===== src/rtl/pattern_detector_pkg.sv =====
// Shared constants and helpers for the serial pattern detector.
package pattern_detector_pkg;

    // Width needed to hold a length in 0..pat_w.
    function automatic int len_w(input int pat_w);
        return $clog2(pat_w + 1);
    endfunction

    localparam logic [7:0] LEGACY_PATTERN = 8'b0000_0101;
    localparam int         LEGACY_LEN     = 3;

endpackage


===== src/rtl/pattern_detector_window.sv =====
// Serial history window with fill tracking and a length-masked pattern compare.
module pattern_window
    import pattern_detector_pkg::*;
#(
    parameter int PAT_W = 8,
    localparam int LEN_W = len_w(PAT_W)
) (
    input  logic             clk,
    input  logic             rst,
    input  logic             shift,
    input  logic             clear,
    input  logic             restart,
    input  logic             bit_in,
    input  logic [LEN_W-1:0] len,
    input  logic [PAT_W-1:0] pat,
    output logic             hit,
    output logic             armed
);

    logic [PAT_W-1:0] hist;
    logic [PAT_W-1:0] hist_n;
    logic [LEN_W-1:0] fill;
    logic [LEN_W-1:0] fill_n;
    logic [PAT_W-1:0] mask;

    assign hist_n = {hist[PAT_W-2:0], bit_in};
    assign fill_n = (fill == LEN_W'(PAT_W)) ? fill : fill + 1'b1;

    always_comb begin
        mask = '0;
        for (int i = 0; i < PAT_W; i++) begin
            if (i < int'(len)) mask[i] = 1'b1;
        end
    end

    // Compare is evaluated against the window as it will look after this bit.
    assign hit = shift && (len != '0) && (fill_n >= len) &&
                 ((hist_n & mask) == (pat & mask));

    assign armed = (len != '0) && (fill >= len);

    always_ff @(posedge clk) begin
        if (rst || clear) begin
            hist <= '0;
            fill <= '0;
        end else if (shift) begin
            hist <= hist_n;
            fill <= restart ? '0 : fill_n;
        end
    end

endmodule


===== src/rtl/pattern_detector.sv =====
// Programmable serial bit-pattern detector with overlap control and saturating match counter.
module pattern_detector
    import pattern_detector_pkg::*;
#(
    parameter int               PAT_W       = 8,
    parameter int               CNT_W       = 8,
    parameter logic [PAT_W-1:0] RST_PATTERN = PAT_W'(LEGACY_PATTERN),
    parameter int               RST_LEN     = LEGACY_LEN,
    parameter logic             RST_OVERLAP = 1'b1,
    localparam int              LEN_W       = len_w(PAT_W)
) (
    input  logic             clk,
    input  logic             rst,
    input  logic             in_valid,
    input  logic             in_bit,
    input  logic             cfg_load,
    input  logic [PAT_W-1:0] cfg_pattern,
    input  logic [LEN_W-1:0] cfg_len,
    input  logic             cfg_overlap,
    input  logic             cnt_clr,
    output logic             match,
    output logic [CNT_W-1:0] match_count,
    output logic             armed
);

    logic [PAT_W-1:0] pat;
    logic [LEN_W-1:0] len;
    logic             ovl;
    logic             shift;
    logic             hit;
    logic [LEN_W-1:0] len_clamped;

    function automatic logic [CNT_W-1:0] sat_inc(input logic [CNT_W-1:0] v);
        return (&v) ? v : v + 1'b1;
    endfunction

    assign shift       = in_valid && !cfg_load;
    assign len_clamped = (cfg_len > LEN_W'(PAT_W)) ? LEN_W'(PAT_W) : cfg_len;

    pattern_window #(.PAT_W(PAT_W)) u_window (
        .clk     (clk),
        .rst     (rst),
        .shift   (shift),
        .clear   (cfg_load),
        .restart (hit && !ovl),
        .bit_in  (in_bit),
        .len     (len),
        .pat     (pat),
        .hit     (hit),
        .armed   (armed)
    );

    always_ff @(posedge clk) begin
        if (rst) begin
            pat         <= RST_PATTERN;
            len         <= LEN_W'(RST_LEN);
            ovl         <= RST_OVERLAP;
            match       <= 1'b0;
            match_count <= '0;
        end else begin
            match <= hit;
            if (cfg_load) begin
                pat <= cfg_pattern;
                len <= len_clamped;
                ovl <= cfg_overlap;
            end
            // Clear beats a simultaneous hit; the match pulse still fires.
            if (cnt_clr)  match_count <= '0;
            else if (hit) match_count <= sat_inc(match_count);
        end
    end

endmodule


===== config.mk =====
export PLATFORM = ihp-sg13g2
export DESIGN_NAME = pattern_detector
export DESIGN_NICKNAME = d
export VERILOG_FILES = /design/src/rtl/pattern_detector_pkg.sv /design/src/rtl/pattern_detector_window.sv /design/src/rtl/pattern_detector.sv
export SDC_FILE = /design/constraint.sdc
export NUM_CORES = 1
export LEC_CHECK = 0
export ABC_AREA = 1
export BUFFER_PORTS_ARGS = -buffer_cell sg13g2_buf_2
export CAP_MARGIN = 5
export CORE_MARGIN = 20
export CORE_UTILIZATION = 42
export CTS_BUF_LIST = sg13g2_buf_16
export DETAILED_ROUTE_END_ITERATION = 7
export GPL_ROUTABILITY_DRIVEN = 0
export PLACE_DENSITY = 0.71
export SLEW_MARGIN = 20
export SYNTH_ARGS = -nofsm -noshare
export SYNTH_HDL_FRONTEND = slang
export SYNTH_SLANG_ARGS = --single-unit

===== constraint.sdc =====
create_clock -name clk -period 2.4 [get_ports clk]
set_input_delay 0.24 -clock clk [delete_from_list [all_inputs] [get_ports clk]]
set_output_delay 0.24 -clock clk [all_outputs]
set_load 0.05 [all_outputs]

After elaboration in Yosys (flattened, before gate mapping)
Cells that the tools add are included.
Cells by class
  add/subtract/negate cells: 2
  $mul: 0
  divide/modulo/power cells: 0
  $lt $le $gt $ge: 11
  equal/unequal tests: 2
  shifts and indexed selects: 0
  mux-type cells: 11
  bitwise logic cells: 3
  reductions and logical operators: 13
Operator list (count)
  $and 8x8->8: 2
  $lt 3x4->1 const A: 4
  $mux 4: 3
  $add 8x1->8 const B: 1
  $eq 8x8->1: 1
  $ge 4x4->1: 2
  $lt 1x4->1 const A: 2
  $lt 2x4->1 const A: 2
  $mux 1: 8
  $reduce_and 8->1: 1
  $logic_and 1x1->1: 6
  $add 4x1->4 const B: 1
  $eq 4x4->1 const B: 1
  $gt 4x4->1 const B: 1
  $reduce_bool 4->1: 1
  $logic_not 1->1: 2
  $reduce_and 2->1: 1
  $reduce_or 2->1: 1
  $logic_or 1x1->1: 1
  $not 1->1: 1
Storage, ports and cells
  register bits after elaboration: 33
  bits in latches: 0
  RAM bits: 0
  bits in read-only memories: 0
  output and inout bits: 10
  memories: 0

Logic depth before layout (Yosys ltp)
Gate-level depths: netlist of run 1.
  depth in word-level cells: 7
  mapped depth: 13
  gate-level depth less buffers: 13

Modules after synthesis
Synthesis of run 1 repeated with hierarchy kept, for this count alone.
Unflattened totals
  cells, all modules: 233
  area total of the unflattened synthesis: 3305.6 um^2
Modules (own cells, without submodules)
  pattern_detector: times used 1, cells each 116, area an instance 1845.1 um^2, sequential area each 1077.8 um^2
  pattern_window: times used 1, cells each 117, area an instance 1460.5 um^2, sequential area each 538.9 um^2

Least setup slack after synthesis of run 1
No wires, ideal clock.
  kind: register to register
  start: reg match_count[0]
  end: reg match_count[0]
  library setup time: 0.121 ns
  arrival: 1.171 ns
  setup slack: 1.109 ns
  cell stages (with the launch flop): 12
  path buffers: 0
  cell sequence: dfrbpq_1 nand2_1 nor2b_2 nand2_2 nor2b_2 nand2_1 nor2_2 nand2_1 nor2b_2 nand2_1 nand2_1 nor2_1
On the way
  longest elaborated chain between the ends: 3
  elaborated cells on any way between the ends: 4
RTL lines
  start: declaration: line pattern_detector.sv:22  | output logic [CNT_W-1:0] match_count,
  start signal: assignment: line pattern_detector.sv:69  | else if (hit) match_count <= sat_inc(match_count);
  branches (longest 3 deep; another with $add 8x1->8)
Several ways; the timed one is not identified.
A chain may end at the register's enable or synchronous reset.

Final worst setup path of run 1
  start: reg len[3]
  end: reg match_count[4]
On the way
  longest elaborated chain between the ends: 6
  elaborated cells on any way between the ends: 25
RTL lines
  start: declaration: line pattern_detector.sv:27  | logic [LEN_W-1:0] len;
  start signal: assignment: line pattern_detector.sv:56  | len <= LEN_W'(RST_LEN);
  start signal: assignment: line pattern_detector.sv:64  | len <= len_clamped;
  $lt 1x4->1, or another cell as far along: line pattern_detector_window.sv:32  | if (i < int'(len)) mask[i] = 1'b1;
  $mux 1: line pattern_detector_window.sv:32
  $and 8x8->8: line pattern_detector_window.sv:38  | ((hist_n & mask) == (pat & mask));
  $eq 8x8->1: line pattern_detector_window.sv:38
  $logic_and 1x1->1 *: line pattern_detector_window.sv:37  | assign hit = shift && (len != '0) && (fill_n >= len) &&
  $reduce_and 2->1 (no line) *
Mark *: on every way between the ends. The rest lies on a longest branch, timed or not.

==> results of run 1 <==
-- area by class of cell --
class	instances	area share
clock buffers	9	0.0959
clock inverters	7	0.00896
inverters	28	0.0380
multi-input cells	165	0.353
flip-flops and latches	33	0.380
tie cells	33	0.0563
repair buffers	33	0.0682
-- power breakdown --
part | switching [mW] | internal (mW)
Sequential | 0.0120 | 0.761
Combinational | 0.0488 | 0.0300
Clock | 0.206 | 0.552
-- routing by layer --
metal / track usage / routed length (um)
Metal5: 0 / 0
Metal4: 0 / 51
Metal3: 0.0842 / 2640
Metal2: 0.137 / 3120
-- synth_stat cells, drive strengths merged --
| master | number | area share |
|---|---|---|
| xnor2 | 4 | 0.018 |
| nor3 | 1 | 0.0027 |
| xor2 | 10 | 0.044 |
| dfrbpq | 33 | 0.49 |
| buf | 4 | 0.0088 |
| inv | 28 | 0.049 |
| a21o | 1 | 0.0038 |
| nand3 | 8 | 0.022 |
| nand2b | 2 | 0.0055 |
| a21oi | 28 | 0.077 |
| a22oi | 5 | 0.016 |
| nand2 | 58 | 0.13 |
| tiehi | 1 | 0.0022 |
| nand4 | 1 | 0.0033 |
| nor2 | 25 | 0.063 |
| a221oi | 1 | 0.0044 |
| nor2b | 4 | 0.014 |
| o21ai | 17 | 0.047 |
-- cells by family (layout without fill, tap and decap cells) --
logic type | after synthesis | in the layout | share of synthesized area
AND/OR/NAND/NOR | 99 | 99 | 0.244
AO/OA/AOI/OAI | 52 | 52 | 0.148
flip-flops | 33 | 33 | 0.488
buffers and inverters | 32 | 77 | 0.0575
XOR/XNOR | 14 | 14 | 0.0613
other | 1 | 33 | 0.00219
-- worst max-delay path by stage --
stage / end / from / slack, ns / depth (start not counted)
after floorplan: match_count[0] / match_count[0] / 1.11 / 11
after global placement: match_count[1] / in_bit / 1.12 / 11
after detailed placement: match_count[4] / in_bit / 1.07 / 11
after CTS: match_count[4] / len[3] / 1.07 / 12
after global routing: match_count[4] / u_window.fill[1] / 0.92 / 12
final: match_count[4] / len[3] / 1.07 / 12
-- sequential cells by signal, summed over array words and instances (netlist names) --
signal and cells:
ovl 1, len 4, pat 8, u_window.fill 4
match 1, u_window.hist 7, match_count 8
-- critical path, delay by kind of cell (launching register included) --
family          cells  cell delay (ns)
simple gates       10             0.80
flops               1             0.27
compound gates      1             0.08
buf+inv             1             0.06
-- through the flow --
step	instances	total power [mW]	hold WS [ns]
after CTS	308	1.62	0.238
after detailed placement	292	0.856	0.292
after global placement	292	0.855	0.288
after global routing	308	1.66	0.237
final	308	1.61	0.247
after floorplan	263	0.829	0.272
==> results.txt, run 1 <==
post-route minimum period -> 1.33 ns
WL per Instance -> 18.9 um
Placed Area -> 3810 um^2
HP Start -> cfg_pattern[6]
Root Driver -> buf_16
final setup violation count -> 0
Worst Skew -> 0.00205 ns
commonest non-fill, non-tap cells in the layout -> nand2_1, dfrbpq_1, tiehi
DPL Wire Length -> 4520 um
largest net degree at the start of global routing -> 9
Syn Inst Count -> 231
ANT cells -> 0
Antenna Nets Post-Route -> 0
worst skew pair latency -> 0.16 ns
most used cell, CP -> nor2_2
worst slew pin tran -> 0.327 ns
number of placed I/O pins -> 29
r2r setup slk -> 1.07 ns
Die W -> 129 um
core footprint -> 7340 um^2
Initial DRC Count -> 43
per-instance average area after synthesis -> 14.4 um^2
CTS tree -> built
worst path cell trace -> nor2_2, inv_1, nor2_2, nor2_2, nand2_1, nor2_2, nand2_2, nor2_2, nand2_2, nor2b_2, nand2_1, a21oi_1
drt total wl -> 5810 um
pwr/cell area -> 379 nW/um^2
Seq/Total Area, Yosys -> 0.488
Area Overhead vs Synth -> 28.4%
critical path arrival -> 1.36 ns
path type of the worst setup path -> reg -> reg
setup repair after global routing missed its margin -> no
initial antenna violation count -> 0
die area -> 16600 um^2
Hold EP -> pat[6]
max-cap violation count -> 0
FF/Latch Area -> 1620 um^2
R2R cell count -> 12
commonest non-fill, non-tap cell in the layout -> nand2_1
Worst Slack Setup Final -> 1.07 ns
status -> finished clean
post-route core utilization -> 0.579
Max Root-Sink Buffers -> 2
count of different cell masters after synthesis -> 23
Synth Warn # -> 1
fin crit share -> 0.554
worst slack at placement -> 1.07 ns
GRT Resource Usage Total -> 0.0536
vias in the first global route -> 1650
via count -> 1557
Die Height -> 129 um
Leakage Power -> 214 nW
crit start category -> flip-flop
H-tree Lvls -> 3
Num CTS Buffers -> 9
first-pass GRT wire length -> 9530 um
Layout Nets -> 322
hold-fix buffers at CTS -> 0
max-fanout violation count -> 0
#FFs+latches synth -> 33
CP max FO -> 8
fmax -> 0.752 GHz
Max stage delay on crit path -> 0.27 ns
Sink Count -> 33
mapped cell area -> 3310 um^2
Crit-path slowest cell -> dfrbpq_1
peak supply drop -> 4.62 mV
HP Class -> in -> reg
final instance area -> 4250 um^2
Worst R2R End -> match_count[4]
vias per inst -> 5.06
Slew Viols, Final -> 0
multi-input gate area in the final layout -> 1500 um^2
share of cells above drive strength 1 -> 0.182
count of final hold-check violations -> 0
PostCTS Resize Cnt -> 0
Filler Cell Count -> 427
Detailed Routing Iterations Pass 1 -> 4
Rel. slew slack -> 0.870
# port buffers -> 28
Worst-path clk slew -> 0.02 ns
num rows -> 22
Initial Utilization -> 0.451
GR Overflow Total -> 0
Hold Path Stages -> 3
tap cell count -> 0
TNS Setup -> 0 ns
DRC -> 0
WP data required -> 2.43 ns
postcts setup bufs -> 0
r2r startpoint -> len[3]
Critical Path Sink Type -> flip-flop
(Power assumes the default switching activity.)
==> inputs of run 2 (changes only) <==
Settings changed: ABC_AREA 1 to 0, PLACE_DENSITY 0.71 to 0.73.
Clock period 2.4 ns to 1.1 ns, I/O delays scaled along.
==> results.txt, run 2 <==
status -> complete, but fails checks
violated checks -> setup timing
Sink Count -> 33
post-synth top area share -> 0.471
top-count cell post-synth -> dfrbpq_1
count of different cell masters after synthesis -> 30
core footprint -> 7800 um^2
R2R cell count -> 8
vias per inst -> 5.22
max-fanout violation count -> 0
path type of the worst setup path -> reg -> reg
Rel. slew slack -> 0.908
HP Start -> cfg_pattern[3]
Metal2 Wirelength -> 3950 um
Max stage delay on crit path -> 0.20 ns
largest net degree at the start of global routing -> 9
tap cell count -> 0
H-tree Lvls -> 3
Hold EP -> pat[3]
simple-gate share of the synthesized area -> 0.271
critical path arrival -> 1.40 ns
via count -> 1904
# port buffers -> 28
largest family of logic cells by synthesized area -> simple AND/OR/NAND/NOR gates
Critical Path Sink Type -> flip-flop
peak supply drop -> 6.47 mV
initial antenna violation count -> 0
Hold Path Stages -> 3
drt total wl -> 7040 um
commonest non-fill, non-tap cell in the layout -> buf_1
count of final hold-check violations -> 0
fin crit share -> 1.24
GR Overflow Total -> 0
first-pass GRT wire length -> 11100 um
worst slack at placement -> -0.256 ns
Worst Slack Setup Final -> -0.259 ns
Initial Utilization -> 0.440
pwr/cell area -> 699 nW/um^2
Detailed Routing Iterations Pass 1 -> 4
mapped cell area -> 3430 um^2
Num CTS Buffers -> 9
Layout Nets -> 379
multiplexer fraction of the synthesized cell area -> 0.0529
Leakage Power -> 203 nW
final setup violation count -> 14
fmax -> 0.736 GHz
r2r startpoint -> len[3]
DRC -> 0
largest area contributor in the netlist -> dfrbpq_1
Metal4 routed WL -> 147 um
WP data required -> 1.14 ns
most used cell, CP -> nor4_2
Worst Skew -> 0.00783 ns
Compound-Gate Fraction of Synth Area -> 0.123
worst path cell trace -> buf_1, nor4_2, a21oi_1, nand4_1, a21o_2, buf_2, nor4_2, mux2_1
CP max FO -> 4
Crit-path slowest cell -> a21o_2
num rows -> 23
Initial DRC Count -> 142
Area Overhead vs Synth -> 49.1%
Die W -> 130 um
dominant cells by area after synthesis -> dfrbpq_1, mux2_1, nand2_1
DR WL Metal3 -> 2930 um
Seq/Total Area, Yosys -> 0.471
Die Height -> 130 um
Syn Inst Count -> 215
setup repair after global routing missed its margin -> yes
Max Root-Sink Buffers -> 2
Filler Cell Count -> 386
Largest regs -> match_count x8, pat x8, u_window.hist x7
worst skew pair latency -> 0.16 ns
share of cells above drive strength 1 -> 0.214
r2r setup slk -> -0.26 ns
Pwr Total -> 3.58 mW
GRT Resource Usage Total -> 0.0576
worst slew pin tran -> 0.232 ns
Worst-path clk slew -> 0.02 ns
HP Class -> in -> reg
crit start category -> flip-flop
number of placed I/O pins -> 29
Post-synth top cells -> dfrbpq_1, nand2_1, a21oi_1, nor2_1, nand2b_1
WL per Instance -> 19.3 um
Root Driver -> buf_16
CTS tree -> built
vias in the first global route -> 1897
die area -> 17000 um^2
ANT cells -> 0
per-instance average area after synthesis -> 16.0 um^2
ys flop type -> dfrbpq_1
xor and xnor fraction of the mapped netlist area -> 0.0381
Antenna Nets Post-Route -> 0
commonest non-fill, non-tap cells in the layout -> buf_1, buf_2, tiehi
post-route minimum period -> 1.36 ns
Worst R2R End -> match_count[4]
Slew Viols, Final -> 0
#FFs+latches synth -> 33
Synth Warn # -> 1
max-cap violation count -> 0
DPL Wire Length -> 5290 um
-- run 2: cell types whose count changed after synthesis, moves of 7 or more --
cell,delta
mux2_1,+10
nand2_1,-28
o21ai_1,-8
nand2b_1,+11
inv_1,-18
or2_1,+8
nor2_2,-7
nor4_1,+7
and2_1,+8
a21oi_1,-9
-- run 2: area by class of cell --
type | count | area [um^2] | share of cell area
Timing Repair Buffer | 112 | 989 | 0.193
Inverter | 7 | 38.1 | 0.00745
Clock inverter | 7 | 38.1 | 0.00745
Sequential cell | 33 | 1630 | 0.319
Clock buffer | 9 | 408 | 0.0798
Multi-Input combinational cell | 164 | 1770 | 0.346
Tie cell | 33 | 240 | 0.0468
-- run 2: worst max-delay path: cells and delay by family, from the launching register on --
kind / cells / cell delay [ns]
buffers and inverters: 2 / 0.21
muxes: 1 / 0.19
and+or+nand+nor: 3 / 0.36
AOI/OAI and AO/OA: 2 / 0.30
DFF: 1 / 0.19
-- run 2: routing by layer --
layer	GRT usage	share of wire
Metal2	0.155	0.56
Metal4	0	0.021
Metal3	0.0850	0.42
Metal5	0	0.0014
-- run 2: how the worst max path moves through the flow --
stage	to	cells past startpoint	slack (ns)	startpoint
3_5_place_dp	match_count[4]	8	-0.26	len[0]
4_1_cts	match_count[4]	7	-0.21	len[3]
5_1_grt	match_count[4]	8	-0.31	len[3]
2_1_floorplan	match_count[4]	7	-0.15	u_window.fill[2]
3_3_place_gp	match_count[5]	8	-0.22	len[0]
6_report	match_count[4]	8	-0.26	len[3]
-- run 2: cell families after synthesis --
family / count (synthesis)
AND/OR/NAND/NOR: 104
AO/OA/AOI/OAI: 41
flip-flops: 33
buffers and inverters: 17
multiplexers: 10
XOR/XNOR: 9
other: 1
-- run 2: repair_timing --
| action | in CTS | in global routing |
|---|---|---|
| pin swaps | 9 | 12 |
| cloned | 0 | 0 |
| setup buffers | 7 | 7 |
| hold buffers | 0 | 0 |
| resized for setup | 13 | 8 |
| endpoints found under the setup margin | 14 | 14 |
| hold endpoints to repair | 0 | 0 |
-- run 2: where the power goes --
part | switching, mW | total (mW) | internal (mW)
Combinational | 0.133 | 0.261 | 0.128
Clock | 0.447 | 1.65 | 1.20
Sequential | 0.0154 | 1.67 | 1.65
Total | 0.596 | 3.58 | 2.98
-- run 2: through the flow --
step / instance area [um^2] / setup TNS [ns] / utilization / hold WS [ns] / cells
floorplan: 3740 / -1.41 / - / 0.216 / 247
global placement: 4430 / -2.23 / 0.567 / 0.286 / 335
detailed placement: 4430 / -2.66 / 0.567 / 0.289 / 335
CTS: 5000 / -2.36 / 0.641 / 0.118 / 358
global route: 5120 / -3.82 / 0.656 / 0.116 / 365
finish: 5120 / -2.99 / 0.656 / 0.125 / 365
==> inputs of run 3 (changes only) <==
Settings changed: BUFFER_PORTS_ARGS -buffer_cell sg13g2_buf_2 to default, DONT_BUFFER_PORTS from default to 1, PLACE_DENSITY 0.73 to 0.68.
==> results.txt, run 3 (same netlist as run 2, synthesis figures left out) <==
CTS tree -> built
Critical Path Sink Type -> flip-flop
Initial DRC Count -> 122
setup repair after global routing missed its margin -> yes
Leakage Power -> 214 nW
Max Root-Sink Buffers -> 2
share of power burned in registers -> 0.472
fin crit share -> 1.20
worst path cell trace -> or3_1, mux2_1, a22oi_1, a21oi_2, buf_4, nor4_2, mux2_1
num rows -> 23
most used cell, CP -> mux2_1
first-pass GRT wire length -> 10400 um
Root Driver -> buf_16
max-cap violation count -> 0
pwr/cell area -> 744 nW/um^2
Area Overhead vs Synth -> 38.0%
HP Class -> in -> reg
largest net degree at the start of global routing -> 17
Rel. slew slack -> 0.885
commonest non-fill, non-tap cell in the layout -> buf_1
GRT Resource Usage Total -> 0.0558
Comb power frac -> 0.057
crit start category -> flip-flop
Initial Utilization -> 0.440
Antenna Nets Post-Route -> 0
Worst Skew -> 0.00147 ns
status -> complete, but fails checks
# port buffers -> 0
DPL Wire Length -> 5010 um
drt total wl -> 6570 um
switching power -> 570 uW
WL per Instance -> 20.3 um
critical path arrival -> 1.36 ns
Crit-path slowest cell -> dfrbpq_2
final instance area -> 4740 um^2
Post-Layout Cell Count -> 324
Buf+Inv Stages, Crit Path -> 1
H-tree Lvls -> 3
Max stage delay on crit path -> 0.20 ns
count of final hold-check violations -> 0
violated checks -> setup timing
worst skew pair latency -> 0.16 ns
post-route core utilization -> 0.607
DRC -> 0
fmax -> 0.760 GHz
Num CTS Buffers -> 9
Slew Viols, Final -> 0
CP max FO -> 5
max-fanout violation count -> 0
path type of the worst setup path -> reg -> reg
core footprint -> 7800 um^2
Die Height -> 130 um
Sw Ratio -> 0.162
Layout Nets -> 338
worst slew pin tran -> 0.290 ns
Cell Int Power -> 2.95 mW
share of cells above drive strength 1 -> 0.148
number of placed I/O pins -> 29
dpl cells -> 299
GR Overflow Total -> 0
Worst-path clk slew -> 0.02 ns
via count -> 1719
final setup violation count -> 14
Die W -> 130 um
Placed Area -> 4110 um^2
vias in the first global route -> 1678
Worst Slack Setup Final -> -0.215 ns
tap cell count -> 0
CP top delay family -> simple AND/OR/NAND/NOR gates
Largest regs -> match_count x8, pat x8, u_window.hist x7
commonest non-fill, non-tap cells in the layout -> buf_1, tiehi, nand2_1
clock network power share -> 0.471
WP data required -> 1.14 ns
die area -> 17000 um^2
post-route minimum period -> 1.32 ns
Detailed Routing Iterations Pass 1 -> 4
peak supply drop -> 4.36 mV
Sink Count -> 33
ANT cells -> 0
initial antenna violation count -> 0
vias per inst -> 5.31
==> run 3: cell types whose count changed in the layout (fill, tap and decap cells not counted) <==
cell | before | now
a21oi_1 | 18 | 19
a21oi_2 | 2 | 1
buf_1 | 69 | 52
buf_2 | 35 | 11
buf_4 | 2 | 1
buf_8 | 6 | 3
dlygate4sd3_1 | 0 | 4
nor3_1 | 1 | 0
nor3_2 | 2 | 3
nor4_1 | 0 | 2
nor4_2 | 8 | 6
==> run 3: final timing paths <==
path	endpoint	slack, ns	cells after the start	from
max reg2reg	match_count[4]	-0.22	7	u_window.fill[2]
min	len[1]	0.05	1	rst
max	match_count[4]	-0.22	7	u_window.fill[2]
min reg2reg	pat[6]	0.37	3	pat[6]
==> run 3: per-layer routing <==
metal,part of all wire,vias up,global-route usage,routed length [um]
Metal5,0.0030,-,0,20
Metal4,0.019,3,0,124
Metal3,0.41,29,0.0828,2680
Metal2,0.57,728,0.149,3750
Metal1,-,959,-,-
==> run 3: per-stage QoR <==
| step | total power, mW | setup slack, ns | TNS (ns) | hold slack, ns |
|---|---|---|---|---|
| floorplan | 1.80 | -0.147 | -1.41 | 0.216 |
| global placement | 1.84 | -0.206 | -2.33 | 0.171 |
| detailed placement | 1.84 | -0.252 | -2.91 | 0.174 |
| CTS | 3.52 | -0.210 | -2.51 | 0.00332 |
| global route | 3.62 | -0.280 | -3.58 | 0.0466 |
| finish | 3.52 | -0.215 | -2.49 | 0.0519 |
==> run 3: repair_timing <==
item	CTS	global route
hold buffers	1	3
resized for setup	11	6
endpoints found under the hold margin	5	2
setup buffers	3	2
pin swaps	11	6
endpoints found under the setup margin	14	14
==> run 3: cell type report <==
type | instances | area, um^2
Timing Repair Buffer | 71 | 628
Clock inverter | 7 | 38.1
Tie cell | 33 | 240
Sequential cell | 33 | 1630
Fill cell | 436 | 3070
Multi-Input combinational cell | 164 | 1750
Inverter | 7 | 38.1
Clock buffer | 9 | 408
==> run 3: power by group through the flow <==
stage	Sequential (mW)	Clock, mW	Combinational, mW
after global routing	1.67	1.74	0.219
after detailed placement	1.67	0	0.170
after floorplan	1.67	0	0.132
final	1.66	1.66	0.200
after global placement	1.67	0	0.168
after CTS	1.66	1.68	0.180
